This design was run with modified .lib files in place of the original ASAP7 PDK's. Gate delays, capacitances and power were changed (see the excerpt below), so these are not the results of the original ASAP7. The PDK's .lef, .gds and wire RC files are unchanged.

$ cat src/rtl/arb_rr16_if.sv
// Request/grant bundle between 16 requesters and the round-robin arbiter.
// The master side drives requests; the slave side (arbiter) drives the grant.
interface arb_rr16_if;
   logic [15:0] req;
   logic [15:0] grant;
   logic [3:0]  grant_idx;
   logic        grant_valid;

   modport master (
      output req,
      input  grant,
      input  grant_idx,
      input  grant_valid
   );

   modport slave (
      input  req,
      output grant,
      output grant_idx,
      output grant_valid
   );
endinterface

$ cat src/rtl/arb_rr16.sv
// 16-way round-robin arbiter with registered one-hot grant, binary index and an
// optional hold limit that preempts a long-running grant when others wait.
module arb_rr16 #(
   parameter int unsigned MAX_HOLD = 8
) (
   input logic       clk,
   input logic       rst,
   arb_rr16_if.slave bus
);

   localparam logic [7:0] HoldLim = 8'(MAX_HOLD);

   typedef enum logic [0:0] {StIdle, StGrant} state_e;

   state_e      state_q;
   logic [3:0]  ptr_q;
   logic [7:0]  hold_cnt_q;
   logic [15:0] grant_q;
   logic [3:0]  idx_q;
   logic        valid_q;

   logic [3:0]  cand;
   logic [3:0]  win_idx;
   logic        win_any;
   logic        rel;
   logic        take;

   // Scan from ptr upward with wrap; iterating k downward lets the lowest offset win.
   always_comb begin
      cand    = ptr_q;
      win_idx = ptr_q;
      win_any = |bus.req;
      for (int k = 15; k >= 0; k--) begin
         cand = ptr_q + 4'(k);
         if (bus.req[cand]) win_idx = cand;
      end
   end

   always_comb begin
      rel  = !bus.req[idx_q] || ((MAX_HOLD != 0) && (hold_cnt_q == HoldLim));
      take = win_any && ((state_q == StIdle) || rel);
   end

   always_ff @(posedge clk) begin
      if (rst) begin
         state_q    <= StIdle;
         ptr_q      <= '0;
         hold_cnt_q <= '0;
         grant_q    <= '0;
         idx_q      <= '0;
         valid_q    <= 1'b0;
      end else if (take) begin
         // Covers both a fresh grant from idle and a direct handoff on release.
         state_q    <= StGrant;
         ptr_q      <= win_idx + 4'd1;
         hold_cnt_q <= 8'd1;
         grant_q    <= 16'(1) << win_idx;
         idx_q      <= win_idx;
         valid_q    <= 1'b1;
      end else if (state_q == StGrant) begin
         if (!rel) begin
            if (hold_cnt_q != 8'hFF) hold_cnt_q <= hold_cnt_q + 8'd1;
         end else begin
            state_q    <= StIdle;
            hold_cnt_q <= '0;
            grant_q    <= '0;
            idx_q      <= '0;
            valid_q    <= 1'b0;
         end
      end
   end

   assign bus.grant       = grant_q;
   assign bus.grant_idx   = idx_q;
   assign bus.grant_valid = valid_q;

endmodule

$ cat src/flat_wrapper.sv
// flat-port wrapper written by rule: the top's interface ports become plain ports
module arb_rr16_flat 
#(
   parameter int unsigned MAX_HOLD = 8
)
  (clk, rst, bus_req, bus_grant, bus_grant_idx, bus_grant_valid);
  arb_rr16_if bus_i ();
  input logic clk;
  input logic rst;
  input wire logic [$bits(bus_i.req)-1:0] bus_req;
  output wire logic [$bits(bus_i.grant)-1:0] bus_grant;
  output wire logic [$bits(bus_i.grant_idx)-1:0] bus_grant_idx;
  output wire logic [$bits(bus_i.grant_valid)-1:0] bus_grant_valid;
  assign bus_i.req = bus_req;
  assign bus_grant = bus_i.grant;
  assign bus_grant_idx = bus_i.grant_idx;
  assign bus_grant_valid = bus_i.grant_valid;
  arb_rr16 #(.MAX_HOLD(MAX_HOLD)) u_core (.clk(clk), .rst(rst), .bus(bus_i));
endmodule
$ cat config.mk
export PLATFORM = asap7
export DESIGN_NAME = arb_rr16_flat
export DESIGN_NICKNAME = d
export VERILOG_FILES = /design/src/rtl/arb_rr16_if.sv /design/src/rtl/arb_rr16.sv /design/src/flat_wrapper.sv
export SDC_FILE = /design/constraint.sdc
export NUM_CORES = 1
export LEC_CHECK = 0
export BUFFER_PORTS_ARGS = -buffer_cell BUFx2_ASAP7_75t_R
export CAP_MARGIN = 20
export CELL_PAD_IN_SITES_DETAIL_PLACEMENT = 2
export CELL_PAD_IN_SITES_GLOBAL_PLACEMENT = 2
export CORE_UTILIZATION = 34
export CORNER = WC
export CTS_CLUSTER_DIAMETER = 25
export DETAILED_ROUTE_END_ITERATION = 16
export GPL_ROUTABILITY_DRIVEN = 0
export GPL_TIMING_DRIVEN = 0
export PLACE_DENSITY = 0.85
export SLEW_MARGIN = 20
export SYNTH_ARGS = -nofsm -noshare
export SYNTH_HDL_FRONTEND = slang
export SYNTH_SLANG_ARGS = --single-unit
export WC_NLDM_LIB_FILES = /design/modified/asap7sc7p5t_AO_RVT_SS_nldm_211120.lib /design/modified/asap7sc7p5t_INVBUF_RVT_SS_nldm_220122.lib /design/modified/asap7sc7p5t_OA_RVT_SS_nldm_211120.lib /design/modified/asap7sc7p5t_SIMPLE_RVT_SS_nldm_211120.lib /design/modified/asap7sc7p5t_SEQ_RVT_SS_nldm_220123.lib
$ cat constraint.sdc
# times in ps, capacitances in fF
create_clock -name clk -period 990 [get_ports clk]
set_input_delay 49.5 -clock clk [delete_from_list [all_inputs] [get_ports clk]]
set_output_delay 49.5 -clock clk [all_outputs]
set_load 2 [all_outputs]
$ cat asap7_excerpts/config.mk
# Excerpt of asap7/config.mk
# A value set with ?= is a default, which the design's own settings replace.
export DONT_USE_CELLS          = *x1p*_ASAP7* *xp*_ASAP7*
export DONT_USE_CELLS          += SDF* ICG*
export IO_PLACER_H             ?= M4
export IO_PLACER_V             ?= M5
export MIN_ROUTING_LAYER       ?= M2
export MIN_CLK_ROUTING_LAYER   ?= M4
export MAX_ROUTING_LAYER       ?= M7
$ cat asap7_excerpts/tech.lef
# Excerpt of asap7/lef/asap7_tech_1x_201209.lef
LAYER M1
  TYPE ROUTING ;
  DIRECTION VERTICAL ;
  PITCH 0.036 ;
  WIDTH 0.018 ;
END M1
LAYER M2
  TYPE ROUTING ;
  DIRECTION HORIZONTAL ;
  WIDTH 0.018 ;
  PITCH 0.045 0.036 ;
END M2
LAYER M3
  TYPE ROUTING ;
  DIRECTION VERTICAL ;
  PITCH 0.036 ;
  WIDTH 0.018 ;
END M3
LAYER M4
  TYPE ROUTING ;
  DIRECTION HORIZONTAL ;
  PITCH 0.048 ;
  WIDTH 0.024 ;
END M4
LAYER M5
  TYPE ROUTING ;
  DIRECTION VERTICAL ;
  PITCH 0.048 ;
  WIDTH 0.024 ;
END M5
LAYER M6
  TYPE ROUTING ;
  DIRECTION HORIZONTAL ;
  PITCH 0.064 ;
  WIDTH 0.032 ;
END M6
LAYER M7
  TYPE ROUTING ;
  DIRECTION VERTICAL ;
  PITCH 0.064 ;
  WIDTH 0.032 ;
  TYPE ROUTING ;
  DIRECTION VERTICAL ;
END M7
# Excerpt of asap7/lef/asap7sc7p5t_28_R_1x_220121a.lef
SITE asap7sc7p5t
  CLASS CORE ;
  SIZE 0.054 BY 0.270 ;
END asap7sc7p5t
$ cat asap7_excerpts/setRC.tcl
# Excerpt of asap7/setRC.tcl
# kohm/um and fF/um, for estimates until the routed wires are extracted.
set_layer_rc -layer M2 -resistance 4.62311E-02 -capacitance 1.84542E-01
set_layer_rc -layer M3 -resistance 3.63251E-02 -capacitance 1.53955E-01
set_layer_rc -layer M4 -resistance 2.03083E-02 -capacitance 1.89434E-01
set_layer_rc -layer M5 -resistance 1.93005E-02 -capacitance 1.71593E-01
set_layer_rc -layer M6 -resistance 1.18619E-02 -capacitance 1.76146E-01
set_layer_rc -layer M7 -resistance 1.25311E-02 -capacitance 1.47030E-01
set_wire_rc -signal -resistance 3.23151E-02 -capacitance 1.73323E-01
set_wire_rc -clock -resistance 5.13971E-02 -capacitance 1.44549E-01
$ cat asap7_excerpts/modified/cells.lib
/* modified .lib: these are not the original PDK's values */
/* An excerpt, not the whole library; the values are the modified ones that the flow read. Cells:
   for some kinds of gate, the type with the most total area after synthesis of the first run. It
   also covers part of the worst setup path after synthesis of the first run. Some of that path's
   arcs have their delay table, with only the index points near the path's slews and loads. Of an
   arc's conditions, only those that set its delay on the path are kept. Further tables are
   examples, with their first few index points only. All files have the units and conditions of the
   first. Everything else is left out. */
/* /design/modified/asap7sc7p5t_AO_RVT_SS_nldm_211120.lib (modified) */
library (asap7sc7p5t_AO_RVT_SS_nldm_211120) {
  delay_model : table_lookup;
  capacitive_load_unit (1,ff);
  leakage_power_unit : "1pW";
  time_unit : "1ps";
  voltage_unit : "1V";
  input_threshold_pct_fall : 50;
  input_threshold_pct_rise : 50;
  nom_voltage : 0.63;
  output_threshold_pct_fall : 50;
  output_threshold_pct_rise : 50;
  slew_lower_threshold_pct_fall : 10;
  slew_lower_threshold_pct_rise : 10;
  slew_upper_threshold_pct_fall : 90;
  slew_upper_threshold_pct_rise : 90;
  lu_table_template (delay_template_7x7_x1) {
    variable_1 : input_net_transition;
    variable_2 : total_output_net_capacitance;
  }
  cell (AO21x1_ASAP7_75t_R) {
    area : 0.08748;
    leakage_power () {
      value : 2042.33;
    }
    pin (Y) {
      direction : output;
      function : "(A1 * A2) + (B)";
      timing () {
        related_pin : "B";
        timing_sense : positive_unate;
        timing_type : combinational;
        when : "(!A1 * A2)";
        cell_fall (delay_template_7x7_x1) {
          index_1 ("20, 40, 80");
          index_2 ("0.72, 1.44");
          values ( \
            "62.4723, 70.7655", \
            "70.8972, 79.1948", \
            "83.0564, 91.9553" \
          );
        }
      }
    }
    pin (A1) {
      direction : input;
      capacitance : 0.360154;
      rise_capacitance : 0.360154;
      fall_capacitance : 0.354942;
    }
    pin (A2) {
      direction : input;
      capacitance : 0.369776;
      rise_capacitance : 0.36961;
      fall_capacitance : 0.369776;
    }
    pin (B) {
      direction : input;
      capacitance : 0.370399;
      rise_capacitance : 0.367739;
      fall_capacitance : 0.370399;
    }
  }
}
/* /design/modified/asap7sc7p5t_INVBUF_RVT_SS_nldm_220122.lib (modified) */
library (asap7sc7p5t_INVBUF_RVT_SS_nldm_211120) {
  lu_table_template (delay_template_7x7_x1) {
    variable_1 : input_net_transition;
    variable_2 : total_output_net_capacitance;
  }
  cell (BUFx2_ASAP7_75t_R) {
    area : 0.0729;
    leakage_power () {
      value : 1452.14;
    }
    pin (Y) {
      direction : output;
      function : "A";
    }
    pin (A) {
      direction : input;
      capacitance : 0.420395;
      rise_capacitance : 0.420395;
      fall_capacitance : 0.420291;
    }
  }
  cell (BUFx3_ASAP7_75t_R) {
    area : 0.08748;
    pin (Y) {
      direction : output;
      function : "A";
      timing () {
        related_pin : "A";
        timing_sense : positive_unate;
        timing_type : combinational;
        cell_fall (delay_template_7x7_x1) {
          index_1 ("20, 40, 80");
          index_2 ("1.44, 2.88");
          values ( \
            "41.2184, 45.8625", \
            "50.7437, 55.3525", \
            "65.2584, 70.3092" \
          );
        }
      }
    }
    pin (A) {
      direction : input;
      capacitance : 0.487797;
      rise_capacitance : 0.487754;
      fall_capacitance : 0.487797;
    }
  }
  cell (INVx1_ASAP7_75t_R) {
    area : 0.04374;
    leakage_power () {
      value : 862.733;
    }
    pin (Y) {
      direction : output;
      function : "!A";
      timing () {
        related_pin : "A";
        timing_sense : negative_unate;
        timing_type : combinational;
        cell_rise (delay_template_7x7_x1) {
          index_1 ("5, 10, 20");
          index_2 ("0.72, 1.44, 2.88");
          values ( \
            "10.9296, 16.0856, 26.2666", \
            "12.8761, 18.0676, 28.2602", \
            "16.731, 22.0317, 32.2472" \
          );
        }
      }
    }
    pin (A) {
      direction : input;
      capacitance : 0.584554;
      rise_capacitance : 0.584554;
      fall_capacitance : 0.583893;
    }
  }
}
/* /design/modified/asap7sc7p5t_OA_RVT_SS_nldm_211120.lib (modified) */
library (asap7sc7p5t_OA_RVT_SS_nldm_211120) {
  lu_table_template (delay_template_7x7_x1) {
    variable_1 : input_net_transition;
    variable_2 : total_output_net_capacitance;
  }
  power_lut_template (power_template_7x7_x1) {
    variable_1 : input_transition_time;
    variable_2 : total_output_net_capacitance;
  }
  cell (OA211x2_ASAP7_75t_R) {
    area : 0.11664;
    leakage_power () {
      value : 2334.51;
    }
    pin (Y) {
      direction : output;
      function : "(A1 * B * C) + (A2 * B * C)";
      timing () {
        related_pin : "C";
        timing_sense : positive_unate;
        timing_type : combinational;
        when : "(A1 * A2 * B)";
        cell_fall (delay_template_7x7_x1) {
          index_1 ("20, 40");
          index_2 ("1.44, 2.88");
          values ( \
            "101.23, 111.8", \
            "113.7, 124.211" \
          );
        }
      }
      internal_power () {
        related_pin : "C";
        when : "(!A1 * A2 * B)";
        rise_power (power_template_7x7_x1) {
          index_1 ("5, 10, 20");
          index_2 ("1.44, 2.88, 5.76");
          values ( \
            "0.168719, 0.17314, 0.179427", \
            "0.167925, 0.17236, 0.178705", \
            "0.166528, 0.171315, 0.177571" \
          );
        }
      }
    }
    pin (A1) {
      direction : input;
      capacitance : 0.402741;
      rise_capacitance : 0.400548;
      fall_capacitance : 0.402741;
    }
    pin (A2) {
      direction : input;
      capacitance : 0.428449;
      rise_capacitance : 0.428449;
      fall_capacitance : 0.428048;
    }
    pin (B) {
      direction : input;
      capacitance : 0.324798;
      rise_capacitance : 0.324798;
      fall_capacitance : 0.320342;
    }
    pin (C) {
      direction : input;
      capacitance : 0.333889;
      rise_capacitance : 0.333889;
      fall_capacitance : 0.327759;
    }
  }
}
/* /design/modified/asap7sc7p5t_SIMPLE_RVT_SS_nldm_211120.lib (modified) */
library (asap7sc7p5t_SIMPLE_RVT_SS_nldm_211120) {
  lu_table_template (delay_template_7x7_x1) {
    variable_1 : input_net_transition;
    variable_2 : total_output_net_capacitance;
  }
  power_lut_template (power_template_7x7_x1) {
    variable_1 : input_transition_time;
    variable_2 : total_output_net_capacitance;
  }
  cell (AND2x2_ASAP7_75t_R) {
    area : 0.08748;
    leakage_power () {
      value : 2574.64;
    }
    pin (Y) {
      direction : output;
      function : "(A * B)";
      timing () {
        related_pin : "A";
        timing_sense : positive_unate;
        timing_type : combinational;
        cell_rise (delay_template_7x7_x1) {
          index_1 ("5, 10, 20");
          index_2 ("1.44, 2.88");
          values ( \
            "33.148, 39.7945", \
            "34.8184, 41.4616", \
            "37.8871, 44.5096" \
          );
        }
      }
    }
    pin (A) {
      direction : input;
      capacitance : 0.389322;
      rise_capacitance : 0.389322;
      fall_capacitance : 0.380324;
    }
    pin (B) {
      direction : input;
      capacitance : 0.426638;
      rise_capacitance : 0.426203;
      fall_capacitance : 0.426638;
    }
  }
  cell (NAND2x1_ASAP7_75t_R) {
    area : 0.08748;
    leakage_power () {
      value : 979.104;
    }
    pin (Y) {
      direction : output;
      function : "(!A) + (!B)";
      timing () {
        related_pin : "A";
        timing_sense : negative_unate;
        timing_type : combinational;
        cell_rise (delay_template_7x7_x1) {
          index_1 ("5, 10, 20");
          index_2 ("0.72, 1.44");
          values ( \
            "17.8135, 23.4619", \
            "19.7702, 25.4671", \
            "23.9802, 29.6425" \
          );
        }
      }
    }
    pin (A) {
      direction : input;
      capacitance : 0.675176;
      rise_capacitance : 0.675176;
      fall_capacitance : 0.651467;
    }
    pin (B) {
      direction : input;
      capacitance : 0.674844;
      rise_capacitance : 0.674777;
      fall_capacitance : 0.674844;
    }
  }
  cell (NOR2x1_ASAP7_75t_R) {
    area : 0.08748;
    leakage_power () {
      value : 1217.28;
    }
    pin (Y) {
      direction : output;
      function : "(!A * !B)";
      timing () {
        related_pin : "A";
        timing_sense : negative_unate;
        timing_type : combinational;
        cell_rise (delay_template_7x7_x1) {
          index_1 ("5, 10");
          index_2 ("0.72, 1.44");
          values ( \
            "22.3115, 29.7517", \
            "24.9229, 32.4182" \
          );
        }
      }
    }
    pin (A) {
      direction : input;
      capacitance : 0.930803;
      rise_capacitance : 0.903961;
      fall_capacitance : 0.930803;
    }
    pin (B) {
      direction : input;
      capacitance : 0.946097;
      rise_capacitance : 0.946097;
      fall_capacitance : 0.944392;
    }
  }
  cell (OR3x1_ASAP7_75t_R) {
    area : 0.08748;
    leakage_power () {
      value : 1057.53;
    }
    pin (Y) {
      direction : output;
      function : "(A) + (B) + (C)";
      timing () {
        related_pin : "A";
        timing_sense : positive_unate;
        timing_type : combinational;
        cell_fall (delay_template_7x7_x1) {
          index_1 ("20, 40, 80");
          index_2 ("0.72, 1.44");
          values ( \
            "70.4595, 79.4653", \
            "79.4958, 88.4456", \
            "94.8453, 104.55" \
          );
        }
      }
      internal_power () {
        related_pin : "C";
        rise_power (power_template_7x7_x1) {
          index_1 ("5, 10, 20");
          index_2 ("0.72, 1.44");
          values ( \
            "0.0795355, 0.0823882", \
            "0.0779457, 0.0807994", \
            "0.074047, 0.076449" \
          );
        }
      }
    }
    pin (A) {
      direction : input;
      capacitance : 0.439343;
      rise_capacitance : 0.439343;
      fall_capacitance : 0.438751;
    }
    pin (B) {
      direction : input;
      capacitance : 0.408722;
      rise_capacitance : 0.403447;
      fall_capacitance : 0.408722;
    }
    pin (C) {
      direction : input;
      capacitance : 0.409139;
      rise_capacitance : 0.401992;
      fall_capacitance : 0.409139;
    }
  }
  cell (XNOR2x2_ASAP7_75t_R) {
    area : 0.16038;
    leakage_power () {
      value : 2886.36;
    }
    pin (Y) {
      direction : output;
      function : "(A * B) + (!A * !B)";
      timing () {
        related_pin : "A";
        timing_sense : positive_unate;
        timing_type : combinational;
        when : "B";
        cell_rise (delay_template_7x7_x1) {
          index_1 ("5, 10");
          index_2 ("1.44, 2.88");
          values ( \
            "41.5714, 49.2434", \
            "43.2967, 50.9714" \
          );
        }
      }
    }
    pin (A) {
      direction : input;
      capacitance : 0.61349;
      rise_capacitance : 0.612936;
      fall_capacitance : 0.61349;
    }
    pin (B) {
      direction : input;
      capacitance : 0.583978;
      rise_capacitance : 0.583978;
      fall_capacitance : 0.526081;
    }
  }
}
/* /design/modified/asap7sc7p5t_SEQ_RVT_SS_nldm_220123.lib (modified) */
library (asap7sc7p5t_SEQ_RVT_SS_nldm_220123) {
  lu_table_template (delay_template_7x7) {
    variable_1 : input_net_transition;
    variable_2 : total_output_net_capacitance;
  }
  power_lut_template (passive_power_template_7x1) {
    variable_1 : input_transition_time;
  }
  cell (DFFHQNx1_ASAP7_75t_R) {
    area : 0.2916;
    leakage_power () {
      value : 2738.97;
    }
    pin (QN) {
      direction : output;
      function : "IQN";
      timing () {
        related_pin : "CLK";
        timing_sense : non_unate;
        timing_type : rising_edge;
        cell_fall (delay_template_7x7) {
          index_1 ("5, 10, 20");
          index_2 ("2.88, 5.76");
          values ( \
            "118.332, 143.273", \
            "120.718, 145.667", \
            "125.446, 150.405" \
          );
        }
      }
    }
    pin (CLK) {
      direction : input;
      capacitance : 0.35731;
      rise_capacitance : 0.357254;
      fall_capacitance : 0.35731;
      internal_power () {
        when : "(!D * !QN)";
        fall_power (passive_power_template_7x1) {
          index_1 ("5, 10");
          values ( \
            "0.816857, 0.81305" \
          );
        }
      }
    }
    pin (D) {
      direction : input;
      capacitance : 0.419781;
      rise_capacitance : 0.419781;
      fall_capacitance : 0.414926;
    }
    ff (IQN,IQNN) {
      clocked_on : "CLK";
      next_state : "!D";
    }
  }
}
(results with the modified .lib)
* The excerpt's cells in the synthesized netlist of the first run
** Cells by type
- DFFHQNx1 :: number 34, total area 9.914 µm²
- OA211x2 :: number 56, total area 6.532 µm²
- OR3x1 :: number 56, total area 4.899 µm²
- NAND2x1 :: number 48, total area 4.199 µm²
- AO21x1 :: number 39, total area 3.412 µm²
- XNOR2x2 :: number 19, total area 3.047 µm²
- BUFx2 :: number 39, total area 2.843 µm²
- INVx1 :: number 54, total area 2.362 µm²
- AND2x2 :: number 23, total area 2.012 µm²
- NOR2x1 :: number 13, total area 1.137 µm²
- BUFx3 :: number 7, total area 0.612 µm²
- other types (20) :: number 149, total area 16.388 µm²
- total :: number 537, total area 57.358 µm²

* Worst setup path after synthesis of the first run, arc by arc
OpenSTA, ideal clock, no wires.
** Launch
- Path type :: flip-flop to flip-flop
- Launch clock arrival :: 0.0 ps
** Arc by arc
- DFFHQNx1 :: arc CLK to QN, transitions rise to fall, input transition 0.0 ps, fanout 8, load 4.07 fF, arc delay 126.2 ps
- BUFx4f :: arc A to Y, transitions fall to fall, input transition 86.4 ps, fanout 10, load 3.43 fF, arc delay 69.8 ps
- OA211x2 :: arc C to Y, transitions fall to fall, input transition 26.4 ps, fanout 4, load 1.63 fF, arc delay 106.6 ps
- OR3x1 :: arc B to Y, transitions fall to fall, input transition 42.8 ps, fanout 3, load 1.03 fF, arc delay 86.2 ps
- OA211x2 :: arc B to Y, transitions fall to fall, input transition 36.2 ps, fanout 1, load 0.37 fF, arc delay 98.5 ps
- AO21x1 :: arc B to Y, transitions fall to fall, input transition 32.2 ps, fanout 1, load 0.93 fF, arc delay 70.0 ps
- BUFx6f :: arc A to Y, transitions fall to fall, input transition 32.0 ps, fanout 6, load 3.88 fF, arc delay 46.7 ps
- OA21x2 :: arc A2 to Y, transitions fall to fall, input transition 19.6 ps, fanout 3, load 1.14 fF, arc delay 65.6 ps
- AO221x1 :: arc B1 to Y, transitions fall to fall, input transition 27.8 ps, fanout 1, load 0.44 fF, arc delay 80.0 ps
- OR3x1 :: arc A to Y, transitions fall to fall, input transition 29.5 ps, fanout 2, load 1.26 fF, arc delay 81.5 ps
- OA21x2 :: arc A2 to Y, transitions fall to fall, input transition 39.7 ps, fanout 4, load 1.81 fF, arc delay 80.2 ps
- OR3x1 :: arc A to Y, transitions fall to fall, input transition 33.5 ps, fanout 1, load 0.28 fF, arc delay 71.1 ps
- AO221x1 :: arc A2 to Y, transitions fall to fall, input transition 25.7 ps, fanout 1, load 0.49 fF, arc delay 84.9 ps
- BUFx3 :: arc A to Y, transitions fall to fall, input transition 31.7 ps, fanout 1, load 0.41 fF, arc delay 43.5 ps
** End of the path
- Arrival :: 1110.8 ps
- Data required time :: 978.0 ps
- Path slack :: -132.8 ps

(results with the modified .lib)
==> results of run 1 <==
## critical path, stage by stage, from the launching register on
cell and delay (ps):
DFFHQNx1 152, BUFx6f 74, NAND2x2 20, OA211x2 102, OR3x1 93, AO21x1 80
AO221x1 87, AO221x1 84, AO221x1 91, AO21x1 72, OA211x2 117, BUFx6f 54
NOR2x2 35, AO221x1 99
## per-stage QoR
step           utilization (%)  area (sq um)  hold WS [ps]
6_report                 41.65         68.50         32.01
5_1_grt                  41.65         68.50         32.09
2_1_floorplan                -         57.98         88.06
3_3_place_gp             38.61         63.50         141.9
3_5_place_dp             38.61         63.50         143.7
4_1_cts                  40.92         67.30         34.37
## worst max-delay path by stage
stage	end	depth (start not counted)	slack [ps]
2_1_floorplan	u_core.ptr_q[3]	13	-121
3_3_place_gp	u_core.ptr_q[3]	14	-237
3_5_place_dp	u_core.ptr_q[3]	14	-249
4_1_cts	u_core.bus.grant[3]	14	-176
5_1_grt	u_core.ptr_q[3]	13	-217
6_report	u_core.ptr_q[3]	13	-198
## sequential cells by signal, indices dropped and copies added (netlist names)
signal and count:
u_core.bus.grant_idx 4, u_core.ptr_q 4, u_core.hold_cnt_q 8, u_core.bus.grant 16, u_core.bus.grant_valid 1, u_core.state_q 1
## cell usage after synthesis (14+ instances only)
cell and n:
DFFHQNx1 34, OAI21x1 15, AO21x1 39, NAND2x1 48, AO32x1 18, OA211x2 56, BUFx2 39, XNOR2x2 19
OR3x1 56, OA21x2 33, AOI21x1 14, OR2x2 14, AND2x2 23, AND3x1 18, INVx1 54
## cell type report
type                    instances  area [sq um]
repair buffers                 80         7.203
inverters                      56         2.508
plain buffers                  29         3.135
fillers                      1086         95.97
well taps                      94         2.741
multi-input cells             399         42.24
flip-flops and latches         34         9.929
clock buffers                   5        0.5103
clock inverters                 3        0.2333
## cells by family (layout without fill, tap and decap cells)
kind of cell	Yosys count	after routing	share of synthesized area (%)
xor gates and xnor gates	21	21	5.872
and+or+nand+nor	188	189	29.16
DFF	34	34	17.29
AOI/OAI and AO/OA	189	189	36.63
buffers and inverters	105	173	11.06
## routing by layer
layer | vias up | routed length, um | share of wire, % | global-route usage, %
M1 | 2051 | - | - | -
M2 | 3022 | 735 | 40 | 22.60
M3 | 312 | 913 | 50 | 19.87
M4 | 32 | 146 | 8.0 | 2.167
M5 | 0 | 25 | 1.4 | 1.182
M6 | 0 | 0 | 0 | 0
M7 | - | 0 | 0 | 0
## timing repair
action	4_1_cts	5_1_grt
endpoints found under the setup margin	29	29
gates resized for setup	37	17
setup buffers	28	11
gates cloned	3	1
pin swaps	52	45
==> metrics.cfg, run 1 <==
[outcome]
status = finished, violations left
violations = setup timing

[critical_path]
cp-start-kind = register
r2r-start = u_core.ptr_q[1]
worstSetupPathType = reg2reg
cp_data_arrival_time_ps = 1277
endpoint_kind = register
crit_required_ps = 1078
reg2reg_setup_slack_ps = -198
crit_start = u_core.ptr_q[1]
r2r_end = u_core.ptr_q[3]
path_max_fanout = 5
r2r_cells = 13

[yosys]
synth_area_leaders = DFFHQNx1 17%, OA211x2 11%, OR3x1 8.5%
synth-seq-area-share_pct = 17.29
syn_avg_cell_area_sq_um = 0.1068
yosysTopAreaCell = DFFHQNx1
synth_area_sq_um = 57.36
yosys_warnings = 1
syn_nets = 555
synthDominantCellAreaShare_pct = 17.29
synthCells = 537
synth_cell_types = 31
ys_ff_latch = 34
ys.flop_type = DFFHQNx1
async_flop_share_pct = 0

[global_route]
grt_overflow_total = 0
grt_max_degree = 13
grt_pass1_vias = 5208
grt_first_pass_wirelength_um = 2778
track_usage_pct = 9.539

[layout]
final_cells = 700
n_antenna_cell = 0
drive_above_1_share_pct = 47.19
syn_to_final_growth_pct = 19.42
nNetsFinal = 623
final_common_cell = OA211x2
final_cell_mix = 56 x OA211x2, 55 x OR3x1, 53 x INVx1, 50 x BUFx2, 41 x NAND2x1

[timing]
min_period_over_period_pct = 120.0
finalHoldViolCount = 0
maxSlewHeadroom_pct = 49.60
period_needed_ps = 1188
rsz0062_at_grt = true
setup_viol = 24
fin_tns_setup_ps = -4046
slew_violations = 0
finalWorstSetupSlack_ps = -198.4
clock.fmax_ghz = 0.8415
clock_skew_ps = 6.368
worstMarginPinSlew_ps = 161.3

[floorplanning]
die_w_um = 14.99
io_pins = 39
die-area_sq_um = 224.6
rows = 47
start_util_pct = 34.88
dieHeight_um = 14.99
coreArea_sq_um = 164.5

[clock_tree]
clock_path_buffers = 2
clockRootBuffer = BUFx4
clk_latency_ps = 111
cts.clk_slew.worst_paths_ps = 45
tritoncts = done
cts_buffers = 5
hold_buffers = 0
clock_sinks = 34
h-tree-depth = 2

[detailed_routing]
dr_total_vias = 5417
ant_nets = 0
routed_wl_um = 1822
routed_via_density = 7.739
drc = 0
first_pass_iters = 4
drt_iter0_markers = 162
wl_per_cell_um = 2.603

[min_path]
min_path_cells = 3
holdPathEnd = u_core.ptr_q[1]
min_from = rst
hp-class = in2reg

[placement]
dp_slack_ps = -249.2
hpwl_um = 1383
dp.cells = 669
port_buffers = 38

[run]
cap_violations = 0

Power of run 1 is left out: the tool's default activity adds up to more than one toggle a clock period on the data nets, which glitch-free logic cannot reach.
==> run 2: changes to the inputs <==
--- a/config.mk
+++ b/config.mk
@@ -16,6 +16,7 @@
 export GPL_ROUTABILITY_DRIVEN = 0
 export GPL_TIMING_DRIVEN = 0
 export PLACE_DENSITY = 0.85
+export SKIP_CTS_REPAIR_TIMING = 1
 export SLEW_MARGIN = 20
 export SYNTH_ARGS = -nofsm -noshare
 export SYNTH_HDL_FRONTEND = slang
==> constraint.sdc (replaced) <==
# times in ps, capacitances in fF
create_clock -name clk -period 960 [get_ports clk]
set_input_delay 48 -clock clk [delete_from_list [all_inputs] [get_ports clk]]
set_output_delay 48 -clock clk [all_outputs]
set_load 2 [all_outputs]
(results with the modified .lib)
==> run 2 against run 1 <==
  * The flow still finishes with violations (setup timing)
  * Fmax decreased by 0.44%
  * Sequential share of layout area increased by 0.27 points
  * Register-to-register slack got worse by 35 ps
  * Clock skew increased by 1.3 ps
  * Final area decreased by 1.8%
  * Via count decreased by 0.24%
  * Highest routed layer unchanged
==> metrics.cfg, run 2 (synthesis results as in run 1) <==
[min_path]
hp-class = in2reg
min_from = rst
min_path_cells = 3  ; unchanged
holdPathEnd = u_core.ptr_q[1]

[outcome]
violations = setup timing
status = finished, violations left

[placement]
port_buffers = 38  ; unchanged
hpwl_um = 1383  ; unchanged
placed_cell_area_sq_um = 63.50  ; unchanged

[detailed_routing]
drt_iter0_markers = 147  ; -9.3%
ant_nets = 0  ; unchanged
wl_per_cell_um = 2.554  ; -1.9%
routed_via_density = 7.742  ; about the same
dr_total_vias = 5404  ; -0.24%
routed_wl_um = 1783  ; -2.1%
first_pass_iters = 4  ; unchanged
drc = 0  ; unchanged

[critical_path]
cp_slowest_cell = DFFHQNx1
cp-start-kind = register
r2r_cells = 13  ; unchanged
path_max_fanout = 8  ; +3
crit_path_frequent_cell = AO221x1
crit_required_ps = 1075  ; -3 ps
crit_chain = BUFx6f > BUFx6f > OA211x2 > OR3x1 > AO21x1 > AO221x1 > AO221x1 > AO221x1 > AO21x1 > OA211x2 > AND3x4 > AND4x1 > AO221x1
r2r-start = u_core.ptr_q[1]
cp_slowest_stage_delay_ps = 149  ; -3 ps
reg2reg_setup_slack_ps = -234  ; -35 ps
cp_data_arrival_time_ps = 1309  ; +32 ps
worstSetupPathType = reg2reg
r2r_end = u_core.ptr_q[3]
endpoint_kind = register

[clock_tree]
clockRootBuffer = BUFx4
h-tree-depth = 2  ; unchanged
cts_buffers = 5  ; unchanged
clock_sinks = 34  ; unchanged
clock_path_buffers = 2  ; unchanged
cts.clk_slew.worst_paths_ps = 46  ; about the same
clk_latency_ps = 112  ; about the same
tritoncts = done

[timing]
period_needed_ps = 1194  ; +5.296 ps
min_period_over_period_pct = 124.3  ; +4.3 points
finalHoldViolCount = 0  ; unchanged
slew_violations = 0  ; unchanged
rsz0062_at_grt = true
setup_viol = 24  ; unchanged
clock_skew_ps = 7.626  ; +1.258 ps
clock.fmax_ghz = 0.8377  ; -0.44%
finalWorstSetupSlack_ps = -233.7  ; -35.30 ps
worstMarginPinSlew_ps = 161.5  ; +0.2594 ps
maxSlewHeadroom_pct = 49.52  ; -0.081 points

[floorplanning]
start_util_pct = 34.88  ; unchanged
rows = 47  ; unchanged
die_w_um = 14.99  ; unchanged
coreArea_sq_um = 164.5  ; unchanged
io_pins = 39  ; unchanged
dieHeight_um = 14.99  ; unchanged
die-area_sq_um = 224.6  ; unchanged

[layout]
nNetsFinal = 621  ; -0.32%
final_common_cell = OA211x2
final_cell_mix = 56 x OA211x2, 55 x OR3x1, 53 x INVx1, 50 x BUFx2, 47 x NAND2x1
post-route-cell-area_sq_um = 67.24  ; -1.8%
syn_to_final_growth_pct = 17.23
n_antenna_cell = 0  ; unchanged
largest_reg_flops = 16  ; unchanged
fillers = 1090  ; +0.37%
drive_above_1_share_pct = 45.53  ; -1.7 points

[global_route]
grt_pass1_vias = 5017  ; -3.7%
grt_first_pass_wirelength_um = 2604  ; -6.3%
track_usage_pct = 8.872  ; -0.67 points
grt_max_degree = 13  ; unchanged
grt_overflow_total = 0  ; unchanged

[run]
cap_violations = 0  ; unchanged

[run 2: metal layers]
metal	wire (um)	track usage, %
M2	723	21.42
M3	911	18.82
M4	134	1.555
M5	14	0.6544
M6	0	0
M7	0	0
[run 2: per-stage QoR]
| step | TNS [ps] | util (%) | setup slack [ps] | hold slack, ps | std cells |
|---|---|---|---|---|---|
| CTS | -6303 | 39.06 | -283.3 | 26.09 | 677 |
| floorplan | -2471 | - | -151.0 | 86.56 | 537 |
| finish | -4859 | 40.89 | -233.7 | 32.31 | 698 |
| detailed placement | -6199 | 38.61 | -279.2 | 143.7 | 669 |
| global route | -5409 | 40.89 | -253.8 | 31.68 | 698 |
| global placement | -5810 | 38.61 | -266.8 | 141.9 | 669 |
[run 2: layout make-up]
cell class / count / area [sq um] / area share (%)
timing repair buffer: 77 / 6.474 / 9.627
clock inverter: 3 / 0.2333 / 0.3469
buffer: 30 / 3.178 / 4.727
clock buffer: 5 / 0.5103 / 0.7589
inverter: 56 / 2.508 / 3.729
sequential: 34 / 9.929 / 14.77
tap: 94 / 2.741 / 4.076
multi-input combinational: 399 / 41.67 / 61.97
[run 2: worst max-delay path by stage]
stage                               start         endpoint  slack (ps)  cells past startpoint
after floorplan           u_core.ptr_q[0]  u_core.ptr_q[3]        -151                     13
after global placement    u_core.ptr_q[0]  u_core.ptr_q[3]        -267                     14
after detailed placement  u_core.ptr_q[0]  u_core.ptr_q[3]        -279                     14
after CTS                 u_core.ptr_q[0]  u_core.ptr_q[3]        -283                     14
after global routing      u_core.ptr_q[1]  u_core.ptr_q[3]        -254                     13
final                     u_core.ptr_q[1]  u_core.ptr_q[3]        -234                     13
[run 2: critical path: cells and delay by family (launching register included)]
family / cells / cell delay [ps]
AND/OR/NAND/NOR: 3 / 204
flip-flops: 1 / 149
AO/OA/AOI/OAI: 8 / 727
buffers and inverters: 2 / 113
Power of run 2 is left out for the same reason.
==> run 3: changes to the inputs <==
--- a/config.mk
+++ b/config.mk
@@ -16,6 +16,7 @@
 export GPL_ROUTABILITY_DRIVEN = 0
 export GPL_TIMING_DRIVEN = 0
 export PLACE_DENSITY = 0.85
+export REMOVE_ABC_BUFFERS = 1
 export SKIP_CTS_REPAIR_TIMING = 1
 export SLEW_MARGIN = 20
 export SYNTH_ARGS = -nofsm -noshare
(results with the modified .lib)
==> run 3 against run 2 <==
  * The flow still finishes with violations (setup timing)
  * Sequential cell count did not move
  * First-iteration DRC count fell by 39%
  * Register-to-register slack barely moved
  * Die area did not move
  * Fmax barely moved
  * Clock skew fell by 0.73 ps
  * Hold slack improved by 1.7 ps
  * Clock-buffer cell count rose by 2
  * Setup slack improved by 0.72 ps
  * Utilization fell by 1.3 points
  * Cell count fell by 4.4%
  * Via count fell by 3.7%
==> metrics.cfg, run 3 (synthesis results as in run 1) <==
[timing]
clock.fmax_ghz = 0.8383  ; about the same
period_needed_ps = 1193  ; -0.7220 ps
slew_violations = 0  ; unchanged
worstMarginPinSlew_ps = 187.9  ; +26.38 ps
finalHoldViolCount = 0  ; unchanged
rsz0062_at_grt = true
maxSlewHeadroom_pct = 41.28  ; -8.2 points
clock_skew_ps = 6.897  ; -0.7294 ps
finalWorstSetupSlack_ps = -233.0  ; +0.7220 ps
min_period_over_period_pct = 124.3  ; about the same
setup_viol = 24  ; unchanged

[detailed_routing]
dr_total_vias = 5203  ; -3.7%
first_pass_iters = 4  ; unchanged
routed_via_density = 7.801  ; +0.76%
ant_nets = 0  ; unchanged
drt_iter0_markers = 90  ; -39%
drc = 0  ; unchanged
wl_per_cell_um = 2.547  ; -0.28%
routed_wl_um = 1699  ; -4.7%

[critical_path]
crit_required_ps = 1074  ; about the same
r2r_cells = 12  ; -1
r2r-start = u_core.ptr_q[1]
worstSetupPathType = reg2reg
crit_path_frequent_cell = OR3x1
cp_top_family = compound AO/OA/AOI/OAI gates
path_max_fanout = 9  ; +1
crit_chain = BUFx12f > BUFx3 > OA211x2 > OR3x1 > OA211x2 > AO21x2 > OA21x2 > AO221x1 > OR3x1 > OA21x2 > OR3x1 > AO221x1
path_buf_inv = 2  ; unchanged
reg2reg_setup_slack_ps = -233  ; about the same
cp_data_arrival_time_ps = 1307  ; -2 ps
cp-start-kind = register
endpoint_kind = register
cp_slowest_stage_delay_ps = 177  ; +28 ps
r2r_end = u_core.ptr_q[3]
cp_slowest_cell = DFFHQNx3

[floorplanning]
rows = 47  ; unchanged
io_pins = 39  ; unchanged
die_w_um = 14.99  ; unchanged
coreArea_sq_um = 164.5  ; unchanged
die-area_sq_um = 224.6  ; unchanged
dieHeight_um = 14.99  ; unchanged
start_util_pct = 34.88  ; unchanged

[global_route]
grt_first_pass_wirelength_um = 2404  ; -7.7%
track_usage_pct = 8.088  ; -0.78 points
grt_max_degree = 28  ; +15
grt_pass1_vias = 4735  ; -5.6%
grt_overflow_total = 0  ; unchanged

[min_path]
min_path_cells = 3  ; unchanged
min_from = rst
holdPathEnd = u_core.ptr_q[1]
hp-class = in2reg

[clock_tree]
cts.clk_slew.worst_paths_ps = 44  ; -2 ps
clock_path_buffers = 2  ; unchanged
cts_buffers = 5  ; unchanged
clock_sinks = 34  ; unchanged
clockRootBuffer = BUFx4
tritoncts = done
clk_latency_ps = 112  ; about the same
h-tree-depth = 2  ; unchanged

[layout]
final_cell_mix = 56 x OA211x2, 55 x OR3x1, 53 x INVx1, 47 x NAND2x1, 39 x BUFx2
nNetsFinal = 590  ; -5.0%
drive_above_1_share_pct = 43.98  ; -1.6 points
syn_to_final_growth_pct = 13.45
largest_reg_flops = 16  ; unchanged
n_antenna_cell = 0  ; unchanged
final_common_cell = OA211x2
utilization_pct = 39.57  ; -1.3 points

[run]
cap_violations = 0  ; unchanged

[outcome]
violations = setup timing
status = finished, violations left

[placement]
port_buffers = 38  ; unchanged
hpwl_um = 1243  ; -10%

==> run 3: cell types whose count changed in the layout (fill, tap and decap cells not counted), sizes merged <==
cell  before  now
INV       59   57
BUF      112   83
==> run 3: layer usage <==
metal	GRT usage (%)	up-vias	wire (um)
M7	0	-	0
M3	16.98	256	871
M2	19.36	2925	686
M1	-	1985	-
M6	0	0	0
M5	1.054	2	27
M4	1.363	35	113
==> run 3: worst max path at each step <==
stage | start | slack (ps) | cells after the start | endpoint
2_1_floorplan | u_core.ptr_q[1] | -536 | 12 | u_core.ptr_q[3]
3_3_place_gp | u_core.ptr_q[1] | -706 | 12 | u_core.ptr_q[3]
3_5_place_dp | u_core.ptr_q[1] | -363 | 12 | u_core.ptr_q[3]
4_1_cts | u_core.ptr_q[1] | -368 | 12 | u_core.ptr_q[3]
5_1_grt | u_core.ptr_q[1] | -254 | 13 | u_core.ptr_q[2]
6_report | u_core.ptr_q[1] | -233 | 12 | u_core.ptr_q[3]
==> run 3: layout make-up <==
| cell class | instances | area (sq um) |
|---|---|---|
| Clock buffer | 7 | 0.9477 |
| Clock inverter | 1 | 0.05832 |
| Fill cell | 1054 | 99.39 |
| Inverter | 56 | 2.493 |
| Multi-Input combinational cell | 399 | 41.76 |
| Sequential cell | 34 | 9.973 |
| Tap cell | 94 | 2.741 |
| Timing Repair Buffer | 76 | 7.100 |
==> run 3: through the flow <==
step | hold WS (ps) | cell area (sq um) | setup TNS (ps) | setup slack, ps | instances
after global placement | 137.6 | 59.01 | -15532 | -705.9 | 620
after CTS | 25.38 | 61.03 | -7450 | -368.1 | 634
after global routing | 34.37 | 65.07 | -5405 | -254.3 | 667
final | 33.99 | 65.07 | -4807 | -233.0 | 667
after detailed placement | 139.9 | 60.03 | -7265 | -362.7 | 626
after floorplan | 86.55 | 53.49 | -11407 | -535.9 | 488
==> run 3: worst register-to-register path, stage by stage (launching register included) <==
cell,delay [ps]
DFFHQNx3,177
BUFx12f,67
BUFx3,45
OA211x2,89
OR3x1,93
OA211x2,109
AO21x2,101
OA21x2,88
AO221x1,81
OR3x1,88
OA21x2,85
OR3x1,82
AO221x1,90
Power of run 3 is left out for the same reason.
